[src/rtl/jk_excitation_sequencer_if.sv]
// Bus between the JK excitation sequencer and its environment: table load, run control,
// flop-bank drive and readback, and check status.
interface jk_excitation_sequencer_if #(
    parameter int WIDTH = 4,
    parameter int AW    = 3
);
    logic             wr_en;
    logic [AW-1:0]    wr_addr;
    logic [WIDTH-1:0] wr_data;
    logic [AW-1:0]    seq_last;
    logic             tmode;
    logic             start;
    logic             stop;
    logic [WIDTH-1:0] q_fb;
    logic [WIDTH-1:0] j_out;
    logic [WIDTH-1:0] k_out;
    logic             busy;
    logic [AW-1:0]    step_idx;
    logic             wrap;
    logic             mismatch;
    logic [AW-1:0]    mismatch_idx;

    modport master (
        output wr_en, wr_addr, wr_data, seq_last, tmode, start, stop, q_fb,
        input  j_out, k_out, busy, step_idx, wrap, mismatch, mismatch_idx
    );

    modport slave (
        input  wr_en, wr_addr, wr_data, seq_last, tmode, start, stop, q_fb,
        output j_out, k_out, busy, step_idx, wrap, mismatch, mismatch_idx
    );
endinterface

[src/rtl/jk_excitation_sequencer.sv]
// Steps an external JK flop bank through a programmed target table, deriving J/K from the
// excitation table (or J=K=T), and flags the first step whose Q readback missed its target.
module jk_excitation_sequencer #(
    parameter int WIDTH = 4,
    parameter int DEPTH = 8,
    parameter int AW    = 3
) (
    input logic                      clk,
    input logic                      reset,
    jk_excitation_sequencer_if.slave bus
);
    typedef enum logic [0:0] {StIdle, StRun} state_e;

    state_e           state_q;
    logic [WIDTH-1:0] tbl_q [DEPTH];
    logic [AW-1:0]    step_q;
    logic [AW-1:0]    last_q;
    logic             tmode_q;
    logic             wrap_q;
    logic             chk_valid_q;
    logic [WIDTH-1:0] exp_q;
    logic [AW-1:0]    exp_idx_q;
    logic             mm_q;
    logic [AW-1:0]    mm_idx_q;

    logic [WIDTH-1:0] tgt;
    logic [WIDTH-1:0] j_d;
    logic [WIDTH-1:0] k_d;

    assign tgt = tbl_q[step_q];

    always_ff @(posedge clk) begin
        if (reset) begin
            state_q     <= StIdle;
            for (int i = 0; i < DEPTH; i++) tbl_q[i] <= '0;
            step_q      <= '0;
            last_q      <= '0;
            tmode_q     <= 1'b0;
            wrap_q      <= 1'b0;
            chk_valid_q <= 1'b0;
            exp_q       <= '0;
            exp_idx_q   <= '0;
            mm_q        <= 1'b0;
            mm_idx_q    <= '0;
        end else begin
            wrap_q <= 1'b0;
            // Readback of the step driven last cycle; only the first miss is recorded.
            if (chk_valid_q && (bus.q_fb != exp_q) && !mm_q) begin
                mm_q     <= 1'b1;
                mm_idx_q <= exp_idx_q;
            end
            case (state_q)
                StIdle: begin
                    chk_valid_q <= 1'b0;
                    if (bus.wr_en) tbl_q[bus.wr_addr] <= bus.wr_data;
                    if (bus.start) begin
                        state_q  <= StRun;
                        step_q   <= '0;
                        last_q   <= bus.seq_last;
                        tmode_q  <= bus.tmode;
                        mm_q     <= 1'b0;
                        mm_idx_q <= '0;
                    end
                end
                StRun: begin
                    // The step driven this cycle is checked even when stop aborts the run.
                    exp_q       <= tgt;
                    exp_idx_q   <= step_q;
                    chk_valid_q <= 1'b1;
                    if (bus.stop) begin
                        state_q <= StIdle;
                        step_q  <= '0;
                    end else if (step_q == last_q) begin
                        step_q <= '0;
                        wrap_q <= 1'b1;
                    end else begin
                        step_q <= step_q + AW'(1);
                    end
                end
                default: state_q <= StIdle;
            endcase
        end
    end

    always_comb begin
        j_d = '0;
        k_d = '0;
        if (state_q == StRun) begin
            if (tmode_q) begin
                j_d = bus.q_fb ^ tgt;
                k_d = bus.q_fb ^ tgt;
            end else begin
                j_d = ~bus.q_fb & tgt;
                k_d = bus.q_fb & ~tgt;
            end
        end
    end

    assign bus.j_out        = j_d;
    assign bus.k_out        = k_d;
    assign bus.busy         = (state_q == StRun);
    assign bus.step_idx     = step_q;
    assign bus.wrap         = wrap_q;
    assign bus.mismatch     = mm_q;
    assign bus.mismatch_idx = mm_idx_q;
endmodule

[src/flat_wrapper.sv]
// flat-port wrapper written by rule: the top's interface ports become plain ports
module jk_excitation_sequencer_flat 
#(
    parameter int WIDTH = 4,
    parameter int DEPTH = 8,
    parameter int AW    = 3
)
  (clk, reset, bus_wr_en, bus_wr_addr, bus_wr_data, bus_seq_last, bus_tmode, bus_start, bus_stop, bus_q_fb, bus_j_out, bus_k_out, bus_busy, bus_step_idx, bus_wrap, bus_mismatch, bus_mismatch_idx);
  jk_excitation_sequencer_if #(.WIDTH(WIDTH), .AW(AW)) bus_i ();
  input logic clk;
  input logic reset;
  input wire logic [$bits(bus_i.wr_en)-1:0] bus_wr_en;
  input wire logic [$bits(bus_i.wr_addr)-1:0] bus_wr_addr;
  input wire logic [$bits(bus_i.wr_data)-1:0] bus_wr_data;
  input wire logic [$bits(bus_i.seq_last)-1:0] bus_seq_last;
  input wire logic [$bits(bus_i.tmode)-1:0] bus_tmode;
  input wire logic [$bits(bus_i.start)-1:0] bus_start;
  input wire logic [$bits(bus_i.stop)-1:0] bus_stop;
  input wire logic [$bits(bus_i.q_fb)-1:0] bus_q_fb;
  output wire logic [$bits(bus_i.j_out)-1:0] bus_j_out;
  output wire logic [$bits(bus_i.k_out)-1:0] bus_k_out;
  output wire logic [$bits(bus_i.busy)-1:0] bus_busy;
  output wire logic [$bits(bus_i.step_idx)-1:0] bus_step_idx;
  output wire logic [$bits(bus_i.wrap)-1:0] bus_wrap;
  output wire logic [$bits(bus_i.mismatch)-1:0] bus_mismatch;
  output wire logic [$bits(bus_i.mismatch_idx)-1:0] bus_mismatch_idx;
  assign bus_i.wr_en = bus_wr_en;
  assign bus_i.wr_addr = bus_wr_addr;
  assign bus_i.wr_data = bus_wr_data;
  assign bus_i.seq_last = bus_seq_last;
  assign bus_i.tmode = bus_tmode;
  assign bus_i.start = bus_start;
  assign bus_i.stop = bus_stop;
  assign bus_i.q_fb = bus_q_fb;
  assign bus_j_out = bus_i.j_out;
  assign bus_k_out = bus_i.k_out;
  assign bus_busy = bus_i.busy;
  assign bus_step_idx = bus_i.step_idx;
  assign bus_wrap = bus_i.wrap;
  assign bus_mismatch = bus_i.mismatch;
  assign bus_mismatch_idx = bus_i.mismatch_idx;
  jk_excitation_sequencer #(.WIDTH(WIDTH), .DEPTH(DEPTH), .AW(AW)) u_core (.clk(clk), .reset(reset), .bus(bus_i));
endmodule
[config.mk]
export PLATFORM = ihp-sg13g2
export DESIGN_NAME = jk_excitation_sequencer_flat
export DESIGN_NICKNAME = d
export VERILOG_FILES = /design/src/rtl/jk_excitation_sequencer_if.sv /design/src/rtl/jk_excitation_sequencer.sv /design/src/flat_wrapper.sv
export SDC_FILE = /design/constraint.sdc
export NUM_CORES = 1
export LEC_CHECK = 0
export BUFFER_PORTS_ARGS = -buffer_cell sg13g2_buf_2
export CAP_MARGIN = 20
export CORE_MARGIN = 22
export CORE_UTILIZATION = 38
export CTS_CLUSTER_DIAMETER = 80
export DETAILED_ROUTE_END_ITERATION = 12
export SLEW_MARGIN = 40
export SYNTH_ARGS = -nofsm -noshare
export SYNTH_HDL_FRONTEND = slang
export SYNTH_SLANG_ARGS = --single-unit
export TNS_END_PERCENT = 100
[constraint.sdc]
create_clock -name clk -period 1.5 [get_ports clk]
set_clock_uncertainty 0.2 [all_clocks]
set_input_delay 0.225 -clock clk [delete_from_list [all_inputs] [get_ports clk]]
set_output_delay 0.225 -clock clk [all_outputs]
set_load 0.1 [all_outputs]
==> metrics.csv, run 1 <==
stage;metric;value;unit
outcome;outcome;finished, violations left;
outcome;violations;setup timing;
yosys;yosysTopAreaCellShare;0.500;
grt;grt_overflow;0;
grt;grt_usage;0.0522;
run;maxCapViolations;0;
cells_and_area;diodes;0;
yosys;synth_cells;290;
floorplanning;rows;31;
floorplanning;io_pins;37;
cells_and_area;nNetsFinal;435;
sta;tightest_slew;253;ps
cells_and_area;final_util;0.491;
power;switching_share;0.166;
yosys;synth_compound_area_frac;0.0695;
yosys;synth_xor_area_frac;0.0185;
worst_setup_path;worstReg2RegEnd;u_core.last_q[1];
placement;place_ws;-47.1;ps
placement;dp_hpwl;7490;µm
grt;top_usage_layer;Metal2;
sta;rsz0062_at_grt;true;
clock_tree;cts_max_level;3;
sta;drv_fanout;0;
clock_tree;clkSinkCount;56;
sta;maxSlewHeadroom;0.899;
worst_setup_path;rrSetupSlack;220;ps
power;p_sw;0.482;mW
min_path;hold_depth;2;
placement;io_buffers;36;
floorplanning;dieWidth;164;µm
sta;setup_violations;8;
power;leakage;483;nW
drt;drt_wl_total;9890;µm
power;power.share.clock;0.205;
clock_tree;clock_path_buffers;2;
grt;grtUsagemetal3;0.0803;
power;power_frac_seq;0.709;
worst_setup_path;r2r_cells;6;
worst_setup_path;r2r_start;u_core.bus.busy;
yosys;synth-simple-area-share;0.202;
yosys;synth_comb_area_leader;simple AND/OR/NAND/NOR gates;
worst_setup_path;cp-end-kind;output pin;
sta;fin_crit;1740;ps
sta;report.final.hold_viol_count;0;
drt;drtAntennaViolNets;0;
worst_setup_path;worstSetupPathType;reg -> out;
power;p_per_area;420;mW/mm²
min_path;worstHoldStart;bus_wr_data[2];
sta;hold_ws;30.8;ps
yosys;syn_avg_cell_area;18.9;µm²
grt;grt_pass1_vias;2386;
clock_tree;clockRootBuffer;buf_4;
drt;via_per_inst;5.37;
min_path;hold_class;in -> reg;
drt;drtIter0Drc;125;
sta;drv_slew;0;
drt;drt-wirelength-per-cell;23.6;µm
sta;fmax;0.575;GHz
sta;period_share;1.16;
yosys;synth-seq-cells;56;
yosys;yosysSeqAreaShare;0.500;
grt;use_metal2;0.135;
floorplanning;die_area;0.0269;mm²
drt;drt_pre_antenna_iters;4;
min_path;whs_endpoint;u_core.tbl_q[7][2];
cells_and_area;area_growth;26.0;%
sta;setup_ws;-240;ps
yosys;synth.area.mux_share;0.167;
power;irDropWorstVdd;5.72;mV
placement;dpl_cell_area;0.00659;mm²
worst_setup_path;arrival;1320;ps
yosys;synth_cell_types;33;
floorplanning;well_tap_count;0;
floorplanning;chipHeight;164;µm
yosys;yosysMostFrequentCell;dfrbpq_1;
worst_setup_path;cp_max_fo;8;
grt;grt_max_degree;9;
drt;vias;2248;
clock_tree;cts_tree;built;
yosys;synth_warnings;1;
yosys;synth.area.top_cells;dfrbpq_1 50%, mux2_1 14%, nor2b_1 5.6%;
cells_and_area;final_area;0.00691;mm²
yosys;ys_top_cells_by_count;56 x dfrbpq_1, 42 x mux2_1, 34 x nor2b_1;
worst_setup_path;critPathRequiredTime;1070;ps
grt;antenna_found_initial;0;
power;internal_power;2.42;mW
floorplanning;start_util;0.390;
floorplanning;core-area;0.0141;mm²
clock_tree;clock_latency;240;ps
yosys;syn_area;0.00548;mm²
clock_tree;clk_pin_slew;50;ps
cells_and_area;drive_gt1_frac;0.169;
drt;drc_errors;0;
grt;grtUsagemetal4;0;
grt;grt_first_pass_wirelength;15600;µm
power;combPwrFrac;0.086;
clock_tree;cts_buffers;9;
yosys;synth_top_area_cell;dfrbpq_1;
yosys;ys.flop_type;dfrbpq_1;
placement;gp_congestion;0.494;
worst_setup_path;crit_path_start_kind;register;
[registers in the layout, summed over array words and instances, names as in the netlist, named ones only]
name / flops
u_core.tbl_q: 32
u_core.exp_q: 4
u_core.bus.mismatch_idx: 3
u_core.bus.step_idx: 3
u_core.exp_idx_q: 3
u_core.last_q: 3
u_core.bus.busy: 1
u_core.bus.mismatch: 1
u_core.bus.wrap: 1
u_core.chk_valid_q: 1
u_core.tmode_q: 1
[cells in the final DEF (no fill, tap or decap)]
cell type and n:
a21oi_1 10, a21oi_2 1, a221oi_1 3, a22oi_1 1
and2_1 8, and4_1 1, buf_1 27, buf_16 9
buf_2 35, buf_4 9, buf_8 2, dfrbpq_1 54
dfrbpq_2 2, dlygate4sd3_1 6, inv_1 6, mux2_1 36
mux2_2 6, mux4_1 4, nand2_1 21, nand2_2 1
nand2b_1 19, nand2b_2 1, nand3_1 4, nand3b_1 2
nand4_1 1, nor2_1 13, nor2b_1 34, nor2b_2 1
nor3_1 3, nor3_2 2, nor4_1 3, nor4_2 2
o21ai_1 25, or2_1 2, or4_1 2, tiehi 56
xnor2_1 7
[power groups by stage]
stage	registers, mW	logic (mW)	clock network [mW]
floorplan	2.10	0.136	0
global placement	2.09	0.233	0
detailed placement	2.09	0.237	0
CTS	2.06	0.248	0.620
global route	2.06	0.271	0.669
finish	2.06	0.250	0.594
[metrics by stage]
step           setup TNS (ps)  std cells  power [mW]
5_1_grt                 -2640        419        3.00
2_1_floorplan            -381        345        2.24
4_1_cts                 -2110        418        2.93
6_report                -1840        419        2.90
3_5_place_dp            -96.0        393        2.33
3_3_place_gp            -13.9        393        2.32
[timing repair]
item | CTS | global route
endpoints found under the setup margin | 8 | 19
hold endpoints to repair | 7 | 0
hold buffers | 6 | 0
resized for setup | 1 | 3
setup buffers | 4 | 1
pin swaps | 0 | 0
[metal layers]
layer,share of wire,routed length (µm)
Metal3,0.43,4260
Metal2,0.56,5570
Metal4,0.0059,58
Metal5,0,0
[cell families after synthesis]
kind of cell | count (synthesis)
AOI/OAI and AO/OA | 40
xor gates and xnor gates | 7
buffers and inverters | 20
DFF | 56
muxes | 46
other | 1
and+or+nand+nor | 120
[worst max path at each step]
stage / startpoint / to / slack [ps] / cells after the start
final: register / bus_j_out[2] / -240 / 7
after global routing: register / bus_j_out[2] / -340 / 7
after floorplan: register / bus_k_out[3] / -330 / 4
after detailed placement: register / bus_k_out[0] / -50 / 6
after CTS: register / bus_j_out[2] / -280 / 7
after global placement: register / bus_k_out[0] / -7 / 6
[area by class of cell]
cell class	count	area [µm²]
Fill cell	830	7160
Sequential cell	56	2750
Multi-Input combinational cell	213	2520
Timing Repair Buffer	73	1020
Tie cell	56	406
Clock buffer	15	174
Inverter	6	32.7
[critical path, cell delays in order (launching register included)]
cell,delay [ps]
dfrbpq_2,240
buf_8,110
buf_16,70
nand2b_1,50
o21ai_1,40
mux4_1,230
mux2_2,230
buf_16,100
Note: power is estimated with default switching activity, not from simulation.
==> run 2, diff against run 1 <==
- CORE_ASPECT_RATIO: unset -> 1.25
==> metrics.csv, run 2 (synthesis gave the netlist of run 1 again) <==
stage;metric;value;unit;change
outcome;outcome;finished, violations left;;
outcome;violations;setup timing;;
drt;vias;2294;;+2.0%
grt;grt_first_pass_wirelength;15300;µm;-1.4%
cells_and_area;layout_commonest_cell;tiehi;;
clock_tree;clock_path_buffers;2;;unchanged
grt;grt_usage;0.0514;;-0.000817
grt;grt_overflow;0;;unchanged
sta;maxSlewHeadroom;0.885;;-0.0141
drt;via_per_inst;5.53;;+3.0%
worst_setup_path;worstSetupPathType;reg -> out;;
placement;io_buffers;36;;unchanged
cells_and_area;drive_gt1_frac;0.161;;-0.00801
placement;gp_congestion;0.524;;+6.1%
drt;drtIter0Drc;97;;-22%
floorplanning;rows;35;;+13%
placement;dpl.cell_count;391;;-0.51%
run;maxCapViolations;0;;unchanged
clock_tree;cts_tree;built;;
cells_and_area;nNetsFinal;431;;-0.92%
sta;drv_fanout;0;;unchanged
floorplanning;io_pins;37;;unchanged
sta;tightest_slew;288;ps;+35.4 ps
clock_tree;clk_pin_slew;60;ps;about the same
worst_setup_path;crit_path_start_kind;register;;
sta;fmax;0.570;GHz;-0.81%
floorplanning;start_util;0.387;;-0.00275
worst_setup_path;cp-end-kind;output pin;;
cells_and_area;area_growth;24.8;%;
sta;rsz0062_at_grt;true;;
cells_and_area;largest_reg_flops;32;;unchanged
drt;drt_pre_antenna_iters;4;;unchanged
grt;grt_max_degree;9;;unchanged
drt;drt-wirelength-per-cell;23.6;µm;-0.23%
cells_and_area;mostFrequentLayoutCells;56 x tiehi, 54 x dfrbpq_1, 36 x mux2_1, 34 x nor2b_1, 31 x buf_2;;
grt;grt_pass1_vias;2352;;-1.4%
min_path;hold_class;in -> reg;;
clock_tree;clock_latency;240;ps;about the same
power;leakage;498;nW;+3.2%
power;irDropWorstVdd;6.01;mV;+5.0%
worst_setup_path;cp_max_fo;8;;unchanged
cells_and_area;fin_cells;415;;-0.95%
sta;period_share;1.17;;+0.00948
floorplanning;chipHeight;178;µm;+8.6%
cells_and_area;final_util;0.483;;-0.00820
sta;setup_violations;8;;unchanged
clock_tree;clkSinkCount;56;;unchanged
grt;antenna_found_initial;0;;unchanged
placement;dp_hpwl;7720;µm;+3.0%
sta;setup_ws;-255;ps;-14.2 ps
drt;drt_wl_total;9780;µm;-1.2%
cells_and_area;diodes;0;;unchanged
cells_and_area;largestRegisters;u_core.tbl_q: 32 flops, u_core.exp_q: 4 flops;;
sta;fin_crit;1750;ps;+14.2 ps
worst_setup_path;critPathRequiredTime;1070;ps;about the same
power;finalPower;2.89;mW;-0.30%
floorplanning;well_tap_count;0;;unchanged
floorplanning;die_area;0.0270;mm²;+0.25%
drt;drc_errors;0;;unchanged
floorplanning;core-area;0.0142;mm²;+0.71%
drt;drtAntennaViolNets;0;;unchanged
cells_and_area;nFillCells;816;;-1.7%
worst_setup_path;arrival;1330;ps;about the same
clock_tree;cts_buffers;9;;unchanged
clock_tree;clockRootBuffer;buf_4;;
sta;drv_slew;0;;unchanged
power;p_per_area;423;mW/mm²;+0.68%
floorplanning;dieWidth;151;µm;-7.7%
cells_and_area;regMostFlops;u_core.tbl_q;;
clock_tree;cts_max_level;3;;unchanged
sta;report.final.hold_viol_count;0;;unchanged
run 2: worst paths after layout:
check	start	end	slack, ps	cells after the start
setup / recovery	register	bus_k_out[0]	-250	6
hold / removal	bus_wr_data[2]	u_core.tbl_q[7][2]	30	2
setup reg to reg	u_core.bus.busy	u_core.last_q[0]	210	6
hold reg to reg	u_core.exp_q[2]	u_core.exp_q[2]	100	2
run 2: power by group:
| part | internal (mW) | switching [mW] |
|---|---|---|
| clock network | 0.266 | 0.324 |
| logic | 0.104 | 0.140 |
| registers | 2.05 | 0.0135 |
run 2: final cells by class:
type | instances | area (µm²) | area share
tie cells | 56 | 406 | 0.0594
clock buffers | 15 | 174 | 0.0255
multi-input cells | 213 | 2520 | 0.369
flip-flops and latches | 56 | 2750 | 0.402
inverters | 6 | 32.7 | 0.00478
repair buffers | 69 | 956 | 0.140
run 2: routing by layer:
metal   global-route usage  wire length (µm)
Metal5                   0                 6
Metal3              0.0777              4290
Metal2               0.136              5340
Metal4                   0               141
run 2: critical path, stage by stage, from the launching register on:
cell	delay, ps
dfrbpq_2	260
buf_1	150
nand2b_1	80
o21ai_1	50
mux4_1	230
mux2_2	220
buf_16	100
run 2: what timing repair did:
item,CTS,global route
hold buffers,5,0
endpoints found under the setup margin,8,8
hold endpoints to repair,7,0
cloned,0,0
gates resized for setup,4,1
pin swaps,1,0
setup buffers,1,3
run 2: stage by stage:
step                      hold WS, ps  TNS, ps  instance area [µm²]  setup slack, ps
after CTS                        13.1    -2070                 6810             -270
final                            32.2    -1870                 6840             -255
after global placement           81.3        0                 6510             29.0
after detailed placement         90.8        0                 6510             8.24
after global routing             11.8    -2640                 6840             -347
after floorplan                  72.2     -381                 5910             -332
==> run 3, diff against run 2 <==
--- a/config.mk
+++ b/config.mk
@@ -6,4 +6,5 @@
 export NUM_CORES = 1
 export LEC_CHECK = 0
+export ABC_CLOCK_PERIOD_IN_PS = 1500
 export BUFFER_PORTS_ARGS = -buffer_cell sg13g2_buf_2
 export CAP_MARGIN = 20
--- a/constraint.sdc
+++ b/constraint.sdc
@@ -3,3 +3,3 @@
 set_input_delay 0.225 -clock clk [delete_from_list [all_inputs] [get_ports clk]]
 set_output_delay 0.225 -clock clk [all_outputs]
-set_load 0.1 [all_outputs]
+set_load 0.01 [all_outputs]
==> metrics.csv, run 3 (synthesis gave the netlist of run 1 again) <==
stage;metric;value;unit;change
placement;io_buffers;36;;unchanged
drt;drtAntennaViolNets;0;;unchanged
sta;tightest_slew;264;ps;-24.5 ps
floorplanning;dieWidth;151;µm;unchanged
drt;drt-wirelength-per-cell;23.9;µm;+1.5%
cells_and_area;largest_reg_flops;32;;unchanged
grt;grt_max_degree;9;;unchanged
outcome;outcome;finished, violations left;;
worst_setup_path;critPathRequiredTime;1070;ps;about the same
cells_and_area;nFillCells;834;;+2.2%
worst_setup_path;path_cells;buf_8 -> buf_8 -> nand2b_1 -> o21ai_1 -> mux4_1 -> mux2_1 -> buf_2;;
power;leakage;507;nW;+1.8%
sta;fmax;0.607;GHz;+6.4%
cells_and_area;area_growth;19.3;%;
drt;metal2_length;5430;µm;+1.7%
grt;antenna_found_initial;0;;unchanged
sta;drv_slew;0;;unchanged
clock_tree;cts_tree;built;;
worst_setup_path;max_stage_delay;240;ps;-20 ps
worst_setup_path;crit_family;multiplexers;;
sta;rsz0062_at_grt;true;;
cells_and_area;diodes;0;;unchanged
drt;drt_wl_total;9780;µm;about the same
drt;drtIter0Drc;66;;-32%
cells_and_area;drive_gt1_frac;0.159;;-0.00252
worst_setup_path;worstSetupPathType;reg -> out;;
clock_tree;clock_path_buffers;2;;unchanged
placement;gp_congestion;0.517;;-1.5%
grt;grt_first_pass_wirelength;15500;µm;+1.1%
worst_setup_path;slowest_stage;mux4_1;;
outcome;violations;setup timing;;
floorplanning;well_tap_count;0;;unchanged
drt;drt_pre_antenna_iters;4;;unchanged
drt;vias;2278;;-0.70%
grt;grt_pass1_vias;2423;;+3.0%
drt;route.metal3.wl;4240;µm;-1.3%
power;irDropWorstVdd;5.78;mV;-3.9%
placement;dp_hpwl;7670;µm;-0.65%
worst_setup_path;cp_max_fo;6;;-2
grt;grt_overflow;0;;unchanged
placement;dpl.cell_count;391;;unchanged
sta;setup_ws;-149;ps;+106 ps
worst_setup_path;crit_path_start_kind;register;;
run;maxCapViolations;0;;unchanged
floorplanning;chipHeight;178;µm;unchanged
drt;drc_errors;0;;unchanged
worst_setup_path;cpMostUsedCell;buf_8;;
clock_tree;clkSinkCount;56;;unchanged
worst_setup_path;cp-end-kind;output pin;;
cells_and_area;nNetsFinal;431;;unchanged
power;p_per_area;424;mW/mm²;about the same
sta;drv_fanout;0;;unchanged
clock_tree;clock_latency;240;ps;about the same
sta;fin_crit;1650;ps;-106 ps
cells_and_area;largestRegisters;u_core.tbl_q: 32 flops, u_core.exp_q: 4 flops;;
cells_and_area;mostFrequentLayoutCells;56 x tiehi, 55 x dfrbpq_1, 43 x buf_2, 42 x mux2_1, 34 x nor2b_1;;
placement;place_ws;41.2;ps;+32.9 ps
grt;grt_usage;0.0514;;-0.0000739
worst_setup_path;arrival;1220;ps;-110 ps
floorplanning;core-area;0.0142;mm²;unchanged
min_path;hold_class;in -> reg;;
floorplanning;rows;35;;unchanged
floorplanning;start_util;0.387;;unchanged
floorplanning;die_area;0.0270;mm²;unchanged
cells_and_area;regMostFlops;u_core.tbl_q;;
clock_tree;cts_buffers;9;;unchanged
sta;period_share;1.10;;-0.0708
cells_and_area;layout_commonest_cell;tiehi;;
clock_tree;clockRootBuffer;buf_4;;
drt;via_per_inst;5.57;;+0.76%
clock_tree;cts_max_level;3;;unchanged
worst_setup_path;critical_path_buf_inv_count;3;;+1
sta;report.final.hold_viol_count;0;;unchanged
sta;setup_violations;8;;unchanged
sta;maxSlewHeadroom;0.895;;+0.00976
drt;wl_metal4;115;µm;-18%
cells_and_area;fin_cells;409;;-1.4%
clock_tree;clk_pin_slew;50;ps;about the same
floorplanning;io_pins;37;;unchanged
run 3: cell types whose count changed in the layout (fill, tap and decap cells not counted), sizes merged:
cell	before	now
buf	79	73
run 3: worst register-to-register path: stages, from the launching register on:
cell and delay [ps]:
dfrbpq_1 250, nand2b_1 160, or2_1 140, nor2_1 70, buf_2 140, mux2_1 180
run 3: worst paths after layout:
path                                      start                 end  slack (ps)  cells past startpoint
worst min-delay path             bus_wr_data[2]  u_core.tbl_q[7][2]          40                      2
worst min register to register  u_core.exp_q[2]     u_core.exp_q[2]         100                      2
worst max-delay path                   register        bus_j_out[0]        -150                      7
worst max register to register  u_core.bus.busy  u_core.tbl_q[3][2]         240                      5
run 3: per-stage QoR:
| step | power (mW) | instance area [µm²] | utilization | hold slack [ps] | setup TNS [ps] |
|---|---|---|---|---|---|
| after floorplan | 2.20 | 5880 | - | 72.2 | 0 |
| after global placement | 2.26 | 6230 | 0.440 | 83.3 | 0 |
| after detailed placement | 2.27 | 6240 | 0.441 | 90.4 | 0 |
| after CTS | 2.79 | 6500 | 0.459 | 26.3 | -1260 |
| after global routing | 2.86 | 6540 | 0.462 | 27.5 | -1880 |
| final | 2.77 | 6540 | 0.462 | 39.2 | -1050 |
run 3: layout make-up:
cell class	count	area [µm²]	area share
clock buffer	9	131	0.0200
inverter	6	32.7	0.00499
multi-input combinational	213	2510	0.383
sequential	56	2750	0.420
tie	56	406	0.0622
timing repair buffer	69	719	0.110
run 3: layer usage:
metal   GRT usage  share of wire  vias to the layer above
Metal1          -              -                     1233
Metal2      0.132           0.55                     1013
Metal3     0.0806           0.43                       32
Metal4          0          0.012                        0
Metal5          0              0                        -
run 3: timing repair:
action                                 in CTS  in global routing
hold buffers                                5                  0
setup buffers                               1                  3
gates resized for setup                     6                  1
setup endpoints to repair                   8                  8
pin swaps                                   2                  0
endpoints found under the hold margin       7                  0
run 3: where the power goes:
| group | total (mW) | switching (mW) | internal, mW |
|---|---|---|---|
| combinational | 0.185 | 0.102 | 0.0829 |
| clock | 0.523 | 0.302 | 0.221 |
| sequential | 2.06 | 0.0143 | 2.05 |
| total | 2.77 | 0.418 | 2.35 |
